### config.mk
export PLATFORM = asap7
export DESIGN_NAME = volume_level_tracker
export DESIGN_NICKNAME = d
export VERILOG_FILES = /design/src/rtl/volume_level_tracker.sv
export SDC_FILE = /design/constraint.sdc
export NUM_CORES = 1
export LEC_CHECK = 0
export ABC_AREA = 0
export BUFFER_PORTS_ARGS = -buffer_cell BUFx2_ASAP7_75t_R
export CORE_ASPECT_RATIO = 1.75
export CORE_UTILIZATION = 45
export CORNER = BC
export CTS_CLUSTER_DIAMETER = 20
export DETAILED_ROUTE_END_ITERATION = 6
export PLACE_DENSITY = 0.67
export SKIP_LAST_GASP = 1
export SLEW_MARGIN = 10
export SYNTH_ARGS = -nofsm -noshare
export SYNTH_HDL_FRONTEND = slang
export SYNTH_SLANG_ARGS = --single-unit
export TNS_END_PERCENT = 5
### constraint.sdc
# times in ps, capacitances in fF
create_clock -name clock -period 1020 [get_ports clock]
set_clock_uncertainty 5 [all_clocks]
set_input_delay 204 -clock clock [delete_from_list [all_inputs] [get_ports clock]]
set_output_delay 204 -clock clock [all_outputs]
set_load 5 [all_outputs]
### src/rtl/volume_level_tracker.sv
// Peak-over-window volume meter: 12-bit mic samples -> registered 0..3 level; optional decay via VOLUME_LEVEL_DECAY_EN.
// Latency: state/level_update update on the edge after the window-end strobe.
// Backpressure: none; every sample_en strobe is consumed, back-to-back strobes allowed.
module volume_level_tracker #(
    parameter int          WINDOW = 4000,
    parameter logic [11:0] TH1    = 12'd2300,
    parameter logic [11:0] TH2    = 12'd2700,
    parameter logic [11:0] TH3    = 12'd3200
) (
    input  logic        clock,
    input  logic        reset,
    input  logic        sample_en,
    input  logic [11:0] mic_in,
    output logic [2:0]  state,
    output logic        level_update,
    output logic [11:0] peak_dbg
);

    localparam logic [15:0] LAST_IDX = 16'(WINDOW - 1);

    logic [15:0] count;
    logic [11:0] peak;
    logic [11:0] peak_nxt;
    logic [1:0]  new_lvl;
    logic [2:0]  state_nxt;
    logic        win_end;

    assign win_end  = sample_en && (count == LAST_IDX);
    assign peak_nxt = (mic_in > peak) ? mic_in : peak;
    assign peak_dbg = peak;

    always_comb begin
        new_lvl = 2'd0;
        if (peak_nxt >= TH3)
            new_lvl = 2'd3;
        else if (peak_nxt >= TH2)
            new_lvl = 2'd2;
        else if (peak_nxt >= TH1)
            new_lvl = 2'd1;
    end

`ifdef VOLUME_LEVEL_DECAY_EN
    // Rises jump straight to the new level; falls step down one level per window.
    always_comb begin
        state_nxt = {1'b0, new_lvl};
        if ({1'b0, new_lvl} < state)
            state_nxt = state - 3'd1;
    end
`else
    always_comb begin
        state_nxt = {1'b0, new_lvl};
    end
`endif

    always_ff @(posedge clock or posedge reset) begin
        if (reset) begin
            count        <= 16'd0;
            peak         <= 12'd0;
            state        <= 3'd0;
            level_update <= 1'b0;
        end else begin
            level_update <= 1'b0;
            if (win_end) begin
                state        <= state_nxt;
                level_update <= 1'b1;
                peak         <= 12'd0;
                count        <= 16'd0;
            end else if (sample_en) begin
                peak  <= peak_nxt;
                count <= count + 16'd1;
            end
        end
    end

endmodule

==> metrics, run 1 <==
outcome=finished, final reports clean; CP startpoint kind=input port; Worst path slowest cell=OR4x1; starting DRC count in detailed routing=21; crit path kind=in2reg; post-route ant nets=0; Worst IR Drop VDD=2340 uV; Initial Util=46.0%; Hold Buf Count CTS=0; placed cell count=322; Root Driver=BUFx2; PwrDens=6540 nW/um^2; CTS clk-pin slew, worst paths=20 ps; Post-CTS Resized=0; Worst Max-Slew Pin Slew=191 ps; number of global-route vias before repair=1925; routed vias=1929; DP HPWL=416 um; Hold Path Class=reg2reg; Compound-Gate Fraction of Synth Area=19.3%; Final setup viols=0; Max Cap Violations=0; setup TNS=0 ps; clock insertion delay at the later pin of the skew report=37 ps; core footprint=60.4 um^2; Synth warnings=1; Via density=5.85; Routed WL=532 um; die height=12.4 um; DRT M2 WL=165 um; first-pass GRT wire length=873 um; Placer Congestion=0.555; Critical Path RT=1039 ps; CP max FO=7; CP arrival=479 ps; flops & latches, synth=31; Nets=268; Max Slew Vio Count=0; post-synthesis adder-cell area fraction=1.42%; maximum root-to-sink buffer count=2; worst-path cell chain=BUFx2 > INVx4 > OR3x1 > OR4x1 > OR3x1 > OR4x1 > OR3x1 > OR2x2 > OR3x1 > XOR2x2; RSZ-0062 raised after global routing=no; sequential fraction of the synthesis area=42.3%; Slew HR=40.2%; Worst Setup End Kind=flop; share of layout cells above drive strength 1=34.6%; Row Count=38; DRC viols=0; fin util=55.8%; post-synthesis xor/xnor area fraction=10.4%; I/O Buffers=29; pin count of the biggest net entering global routing=32; post-synthesis simple-gate area fraction=20.7%; fmax=2170 MHz; Total GRT Usage=7.23%; deepest level of the CTS H-tree=2; Avg Cell Area, Syn=0.144 um^2; grt ovf=0; min cycle time layout=461 ps; Worst Slack Setup Final=559 ps; Setup WS pre-CTS=522 ps; Chip Width=7.94 um; Fin. Hold Viols=0; ANT cells=0; P_leak=16.6 nW; CTS buffer count=5; Distinct cells, synth=30; CP most frequent cell=OR3x1; Ports=31; non-filler cells, final=330; Post-Synthesis Cell Area=27.8 um^2; CTS tree=built; # clock sinks=31; M3 WL=314 um; period utilisation layout=45.2%; Synth-to-Final Area Change=21.3%; Pre-antenna DRT Iters=2; largest stage delay on the critical path=39 ps; fillers=375; drt wl/cell=1.61 um; Mapped Cells=193; Post-CTS Setup Inserts=0; routed length on M4=26 um; DIE AREA=98.4 um^2; main combinational cell family by area after synthesis=simple AND/OR/NAND/NOR gates
[layout make-up]
type | instances | area, um^2 | area share (%)
repair buffers | 29 | 2.11 | 6.27
clock buffers | 8 | 0.787 | 2.33
inverters | 23 | 1.05 | 3.11
multi-input cells | 131 | 14.4 | 42.7
tie cells | 32 | 1.40 | 4.15
flip-flops and latches | 31 | 11.8 | 34.8
well taps | 76 | 2.22 | 6.57
[cells in the mapped netlist, drive strengths merged]
master | number | share of area (%)
INV | 23 | 3.8
BUF | 6 | 1.8
DFFASRHQN | 31 | 42
OR3 | 8 | 2.5
OR4 | 6 | 2.2
AND4 | 6 | 2.2
OA21 | 5 | 1.8
TIEHI | 1 | 0.16
NOR2 | 2 | 0.63
OR5 | 1 | 0.42
AO221 | 1 | 0.52
OAI21 | 8 | 3.4
AO211 | 1 | 0.84
OR2 | 6 | 1.9
AO32 | 7 | 2.9
AOI21 | 6 | 2.5
XOR2 | 17 | 9.8
NAND2 | 7 | 2.2
NAND3 | 1 | 0.58
AO21 | 14 | 4.4
OAI22 | 1 | 0.52
TIELO | 1 | 0.16
XNOR2 | 1 | 0.58
AND2 | 17 | 5.3
AO22 | 5 | 2.4
AND5 | 2 | 0.84
AND3 | 6 | 1.9
MAJ | 3 | 1.4
[logic make-up after synthesis]
logic type | Yosys count
simple gates | 62
compound gates | 48
flops | 31
buf+inv | 29
xor+xnor | 18
fa+ha+maj | 3
other cells | 2
[layer usage]
layer	vias to the layer above	track usage (%)	share of wire, %
M7	-	0	0
M6	0	0	0
M5	0	3.14	4.9
M4	29	1.72	4.9
M3	73	16.8	59
M2	1070	13.1	31
M1	757	-	-
[where the power goes]
| group | total [mW] | switching [mW] | internal (mW) |
|---|---|---|---|
| Combinational | 0.107 | 0.0521 | 0.0545 |
| Sequential | 0.0826 | 0.0196 | 0.0630 |
| Clock | 0.0315 | 0.0149 | 0.0166 |
| Total | 0.221 | 0.0866 | 0.134 |
[per-stage QoR]
| step | total power, mW | hold slack, ps | cell area [um^2] |
|---|---|---|---|
| global route | 0.229 | 42.8 | 33.7 |
| floorplan | 0.172 | 37.3 | 29.1 |
| global placement | 0.191 | 39.7 | 32.9 |
| finish | 0.221 | 39.4 | 33.7 |
| detailed placement | 0.191 | 39.7 | 32.9 |
| CTS | 0.223 | 39.8 | 33.7 |
[registers in the layout, summed over array words and instances (netlist names)]
signal and flops:
peak_dbg 12, level_update 1, count 16, state 2
[critical path, delay by kind of cell]
kind / cells / cell delay, ps
xor gates and xnor gates: 1 / 25
buffers and inverters: 2 / 31
and+or+nand+nor: 7 / 215
[layout by cell type (no fill, tap or decap)]
cell type,netlist,layout
BUFx2,5,35
DFFASRHQNx1,31,31
TIEHIx1,1,31
INVx1,22,22
XOR2x2,17,17
AND2x2,17,17
AO21x1,14,14
OR3x1,8,8
OAI21x1,8,8
NAND2x1,7,7
AO32x1,7,7
AOI21x1,6,6
OR2x2,6,6
AND4x1,6,6
AND3x1,6,6
OR4x1,6,6
AO22x1,5,5
OA21x2,5,5
MAJx2,3,3
AND5x1,2,2
NOR2x1,2,2
BUFx8,0,2
AO221x1,1,1
NAND3x1,1,1
AO211x2,1,1
INVx4,1,1
OR5x1,1,1
OAI22x1,1,1
XNOR2x2,1,1
TIELOx1,1,1
[path summary, 6_finish.rpt]
| kind | cells past startpoint | from | slack [ps] | end |
|---|---|---|---|---|
| worst min register to register | 1 | peak_dbg[10] | 39 | peak_dbg[10] |
| min in group asynchronous | 2 | reset | 207 | count[15] |
| worst max register to register | 9 | peak_dbg[9] | 697 | state[0] |
| worst min-delay path | 1 | peak_dbg[10] | 39 | peak_dbg[10] |
| worst max-delay path | 10 | sample_en | 559 | count[15] |
| max in group asynchronous | 2 | reset | 772 | count[0] |
Note: power is estimated with default switching activity, not from simulation.
==> run 2, diff against run 1 <==
--- a/config.mk
+++ b/config.mk
@@ -12,7 +12,7 @@
 export CORNER = BC
 export CTS_CLUSTER_DIAMETER = 20
 export DETAILED_ROUTE_END_ITERATION = 6
-export PLACE_DENSITY = 0.67
+export PLACE_DENSITY = 0.69
 export SKIP_LAST_GASP = 1
 export SLEW_MARGIN = 10
 export SYNTH_ARGS = -nofsm -noshare
==> constraint.sdc (replaced) <==
# times in ps, capacitances in fF
create_clock -name clock -period 410 [get_ports clock]
set_clock_uncertainty 5 [all_clocks]
set_input_delay 82 -clock clock [delete_from_list [all_inputs] [get_ports clock]]
set_output_delay 82 -clock clock [all_outputs]
set_load 5 [all_outputs]
==> metrics, run 2 (synthesis gave the netlist of run 1 again) <==
CTS buffer count=5 (unchanged); share of layout cells above drive strength 1=34.9% (+0.26 points); Pre-antenna DRT Iters=4 (+2); Worst Setup End Kind=flop; drt wl/cell=1.57 um (-2.4%); maximum root-to-sink buffer count=2 (unchanged); RSZ-0062 raised after global routing=no; commonest non-fill, non-tap cells in the layout=BUFx2, DFFASRHQNx1, TIEHIx1; Chip Width=7.94 um (unchanged); Synth-to-Final Area Change=21.6%; Worst path slowest cell=OR4x1; Post-CTS Resized=0 (unchanged); commonest non-fill, non-tap cell in the layout=BUFx2; Placer Congestion=0.543 (-2.1%); first-pass GRT wire length=839 um (-3.9%); CTS clk-pin slew, worst paths=21 ps (about the same); Max Slew Vio Count=0 (unchanged); grt ovf=0 (unchanged); I/O Buffers=29 (unchanged); Worst R2R Setup Slack=95 ps (-602 ps); number of flip-flops in the largest register=16 (unchanged); pin count of the biggest net entering global routing=32 (unchanged); worst-path cell chain=BUFx2 > INVx4 > OR3x1 > OR4x1 > OR3x1 > OR4x1 > OR3x1 > OR2x2 > OR3x1 > XOR2x2; Total GRT Usage=6.91% (-0.31 points); post-route ant nets=0 (unchanged); Slew HR=38.3% (-1.9 points); DP HPWL=419 um (+0.72%); Critical Path RT=428 ps (-611 ps); routed vias=1919 (-0.52%); Via density=5.80 (-0.82%); Nets=269 (+0.37%); Max Cap Violations=0 (unchanged); Routed WL=521 um (-2.1%); setup TNS=0 ps (unchanged); Fin. Hold Viols=0 (unchanged); Worst Max-Slew Pin Slew=197 ps (+5.99 ps); CP startpoint kind=input port; period utilisation layout=82.8%; fmax=2940 MHz; Root Driver=BUFx2; die height=12.4 um (unchanged); DRC viols=0 (unchanged); CP max FO=7 (unchanged); Final setup viols=0 (unchanged); CTS tree=built; Worst Slack Setup Final=70.3 ps (-489 ps); Worst IR Drop VDD=5770 uV (+150%); number of global-route vias before repair=1958 (+1.7%); Initial Util=46.0% (unchanged); starting DRC count in detailed routing=23 (+9.5%); ANT cells=0 (unchanged); Ports=31 (unchanged); Hold WS=40.2 ps (+0.782 ps); CP arrival=358 ps (-122 ps); deepest level of the CTS H-tree=2 (unchanged); Largest Register=count; # clock sinks=31 (unchanged); P_leak=16.6 nW (+0.40%); Post-CTS Setup Inserts=0 (unchanged); largest stage delay on the critical path=39 ps (about the same); PwrDens=16300 nW/um^2 (+150%); crit path kind=in2reg; Setup WS pre-CTS=35.0 ps (-487 ps); outcome=finished, final reports clean; Hold Path Class=reg2reg; CP most frequent cell=OR3x1; min cycle time layout=340 ps; core footprint=60.4 um^2 (unchanged); Hold Buf Count CTS=0 (unchanged); fin util=56.0% (+0.14 points); Row Count=38 (unchanged); clock insertion delay at the later pin of the skew report=37 ps (about the same); DIE AREA=98.4 um^2 (unchanged)
-- run 2: cell types whose count changed in the layout (fill, tap and decap cells not counted), sizes merged --
cell / previous run / this run
BUF: 37 / 38
-- run 2: path summary, 6_finish.rpt --
path / from / end / cells after the start
worst min-delay path: peak_dbg[10] / peak_dbg[10] / 1
worst max register to register: count[0] / count[15] / 8
max in group asynchronous: reset / count[0] / 2
worst min register to register: peak_dbg[10] / peak_dbg[10] / 1
worst max-delay path: sample_en / count[15] / 10
min in group asynchronous: reset / peak_dbg[6] / 2
-- run 2: through the flow --
| stage | cell area (um^2) | power (mW) | std cells |
|---|---|---|---|
| after floorplan | 29.1 | 0.428 | 223 |
| after global placement | 33.0 | 0.475 | 323 |
| after detailed placement | 33.0 | 0.476 | 323 |
| after CTS | 33.8 | 0.554 | 331 |
| after global routing | 33.8 | 0.571 | 331 |
| final | 33.8 | 0.551 | 331 |
-- run 2: power by group --
part	internal (mW)	total, mW	switching, mW
sequential	0.157	0.206	0.0491
clock	0.0412	0.0789	0.0376
combinational	0.137	0.267	0.130
-- run 2: routing by layer --
metal  global-route usage, %  routed length [um]  up-vias
M1                         -                   -      759
M2                      11.8                 163     1075
M3                      16.2                 304       57
M4                      1.98                  25       28
M5                      3.31                  28        0
M6                         0                   0        0
M7                         0                   0        -
-- run 2: cell type report --
class | instances | area, um^2
Fill cell | 372 | 26.6
Multi-Input combinational cell | 131 | 14.4
Sequential cell | 31 | 11.8
Tap cell | 76 | 2.22
Timing Repair Buffer | 30 | 2.20
Tie cell | 32 | 1.40
Inverter | 23 | 1.05
Clock buffer | 8 | 0.787
-- run 2: critical path, delay by kind of cell --
family                 cells  cell delay (ps)
buffers and inverters      2               31
AND/OR/NAND/NOR            7              215
XOR/XNOR                   1               25
==> run 3, diff against run 2 <==
--- a/config.mk
+++ b/config.mk
@@ -5,14 +5,14 @@
 export SDC_FILE = /design/constraint.sdc
 export NUM_CORES = 1
 export LEC_CHECK = 0
-export ABC_AREA = 0
+export ABC_AREA = 1
 export BUFFER_PORTS_ARGS = -buffer_cell BUFx2_ASAP7_75t_R
 export CORE_ASPECT_RATIO = 1.75
 export CORE_UTILIZATION = 45
 export CORNER = BC
 export CTS_CLUSTER_DIAMETER = 20
 export DETAILED_ROUTE_END_ITERATION = 6
-export PLACE_DENSITY = 0.69
+export PLACE_DENSITY = 0.66
 export SKIP_LAST_GASP = 1
 export SLEW_MARGIN = 10
 export SYNTH_ARGS = -nofsm -noshare
==> constraint.sdc (replaced) <==
# times in ps, capacitances in fF
create_clock -name clock -period 350 [get_ports clock]
set_clock_uncertainty 5 [all_clocks]
set_input_delay 70 -clock clock [delete_from_list [all_inputs] [get_ports clock]]
set_output_delay 70 -clock clock [all_outputs]
set_load 5 [all_outputs]
==> metrics, run 3 <==
Multi-input gate area=22.4 um^2 (+56%); PwrDens=18200 nW/um^2 (+12%); die height=14.1 um (+14%); M3 WL=413 um (+36%); number of global-route vias before repair=2545 (+30%); fillers=469 (+26%); period utilisation layout=86.2%; Worst Setup End Kind=flop; grt ovf=0 (unchanged); post-synthesis xor/xnor area fraction=10.0% (-0.36 points); DRC viols=0 (unchanged); CTS clk-pin slew, worst paths=16 ps (-6 ps); CP max FO=7 (unchanged); first-pass GRT wire length=1.12 mm (+33%); Placer Congestion=0.545 (+0.29%); maximum root-to-sink buffer count=2 (unchanged); Hold Path Class=reg2reg; deepest level of the CTS H-tree=2 (unchanged); main combinational cell family by area after synthesis=simple AND/OR/NAND/NOR gates; crit path kind=reg2reg; CP arrival=324 ps (-34 ps); top area cells in the synthesized netlist=DFFASRHQNx1, NAND2x1, NOR2x1, XOR2x2, INVx1; pin count of the biggest net entering global routing=32 (unchanged); routed length on M4=46 um (+84%); Synth top area share=31.3% (-11 points); Nets=367 (+36%); RSZ-0062 raised after global routing=no; Chip Width=8.90 um (+12%); Ports=31 (unchanged); Initial Util=46.0% (about the same); clock insertion delay at the later pin of the skew report=41 ps (+4 ps); Row Count=44 (+16%); Distinct cells, synth=36 (+20%); drt wl/cell=1.55 um (-1.6%); fmax=3320 MHz; worst reg2reg path depth=14 (+6); # clock sinks=31 (unchanged); number of flip-flops in the largest register=16 (unchanged); Post-Synthesis Cell Area=37.5 um^2 (+35%); Max Cap Violations=0 (unchanged); min cycle time layout=302 ps; depth of the worst hold-timing path=3 (+2); Fin. Hold Viols=0 (unchanged); Largest Register=count; Hold WS=43.4 ps (+3.18 ps); Synth warnings=1 (unchanged); synth cell count leaders=NAND2x1, INVx1, DFFASRHQNx1; non-filler cells, final=441 (+33%); commonest non-fill, non-tap cells in the layout=NAND2x1, INVx1, DFFASRHQNx1, TIEHIx1, BUFx2; top-count cell post-synth=NAND2x1; flops & latches, synth=31 (unchanged); commonest non-fill, non-tap cell in the layout=NAND2x1; Pre-antenna DRT Iters=2 (-2); Final setup viols=0 (unchanged); Worst Max-Slew Pin Slew=203 ps (+6.09 ps); P_leak=22.7 nW (+36%); sequential fraction of the synthesis area=31.3% (-11 points); outcome=finished, final reports clean; CTS buffer count=5 (unchanged); Avg Cell Area, Syn=0.129 um^2 (-11%); Worst IR Drop VDD=3710 uV (-36%); Via density=5.71 (-1.6%); Total GRT Usage=7.31% (+0.40 points); Yosys top cell by area=DFFASRHQNx1; DIE AREA=125 um^2 (+27%); share of layout cells above drive strength 1=23.5% (-11 points); post-synthesis simple-gate area fraction=35.6% (+15 points); CTS tree=built; post-synthesis adder-cell area fraction=0% (-1.4 points); starting DRC count in detailed routing=46 (+100%); Post-CTS Resized=0 (unchanged); Synth-to-Final Area Change=16.8%; Routed WL=683 um (+31%); ANT cells=0 (unchanged); storage element area=11.8 um^2 (unchanged); Slew HR=36.4% (-1.9 points); setup TNS=0 ps (unchanged); core footprint=81.5 um^2 (+35%); routed vias=2516 (+31%); Post-CTS Setup Inserts=0 (unchanged); Root Driver=BUFx4; Compound-Gate Fraction of Synth Area=14.2% (-5.1 points); CP startpoint kind=flop; DP HPWL=561 um (+34%); ys flop type=DFFASRHQNx1; Post-synth ARST share=100% (unchanged); DRT M2 WL=195 um (+20%); I/O Buffers=29 (unchanged); post-route ant nets=0 (unchanged); placed cell count=433 (+34%); Critical Path RT=372 ps (-56 ps); total power=0.797 mW (+45%); Mapped Cells=291 (+51%); Max Slew Vio Count=0 (unchanged); Hold Buf Count CTS=0 (unchanged)
## run 3: changes by cell type after synthesis, sizes merged, moves of 5 or more
| cell | delta |
|---|---|
| NAND2 | +52 |
| INV | +30 |
| NOR2 | +30 |
| AND2 | -13 |
| AO21 | -8 |
| OR3 | -8 |
| XNOR2 | +7 |
| AND4 | -5 |
| AOI21 | +5 |
| NAND3 | +5 |
| NOR3 | +5 |
## run 3: metrics by stage
step	setup slack, ps	utilization, %	instance area, um^2
5_1_grt	35.1	53.8	43.8
3_3_place_gp	29.5	52.6	42.9
4_1_cts	47.8	53.8	43.8
2_1_floorplan	70.1	-	38.8
3_5_place_dp	26.7	52.6	42.9
6_report	48.4	53.8	43.8
## run 3: layout make-up
type	instances	area share, %
Clock buffer	8	2.13
Inverter	53	5.39
Tie cell	32	3.19
Tap cell	88	5.86
Multi-Input combinational cell	197	51.2
Sequential cell	31	26.8
Timing Repair Buffer	32	5.42
## run 3: critical path: stages (launching register included)
cell         delay, ps
DFFASRHQNx1         61
NAND2x1             29
AOI21x1             17
AOI21x1             15
NOR2x2              12
NOR2x1              11
AOI21x1             27
BUFx3               31
NAND2x1             12
NAND2x1              8
NAND2x1             10
NOR3x1              11
AOI21x1             15
NAND2x1              9
AOI21x1              9
## run 3: final timing paths
kind | end | slack (ps) | startpoint
hold reg to reg | state[0] | 43 | state[0]
min in group asynchronous | peak_dbg[3] | 72 | reset
setup reg to reg | state[0] | 48 | peak_dbg[5]
hold / removal | state[0] | 43 | state[0]
max in group asynchronous | state[0] | 233 | reset
setup / recovery | state[0] | 48 | peak_dbg[5]
## run 3: power breakdown
group          total, mW  switching, mW  internal (mW)
clock network      0.110         0.0470         0.0633
registers          0.219         0.0544          0.164
logic              0.468          0.283          0.185
total              0.797          0.384          0.413
## run 3: layer usage
layer  share of wire, %  GRT usage (%)
M6                    0              0
M3                   60           18.1
M4                  6.7           2.10
M2                   29           11.7
M5                  4.1           3.08
M7                    0              0
## run 3: kinds of logic (layout without fill, tap and decap cells)
logic type / Yosys count / after routing
AOI/OAI and AO/OA: 45 / 45
xor gates and xnor gates: 23 / 23
other: 2 / 32
DFF: 31 / 31
and+or+nand+nor: 129 / 129
buffers and inverters: 61 / 93
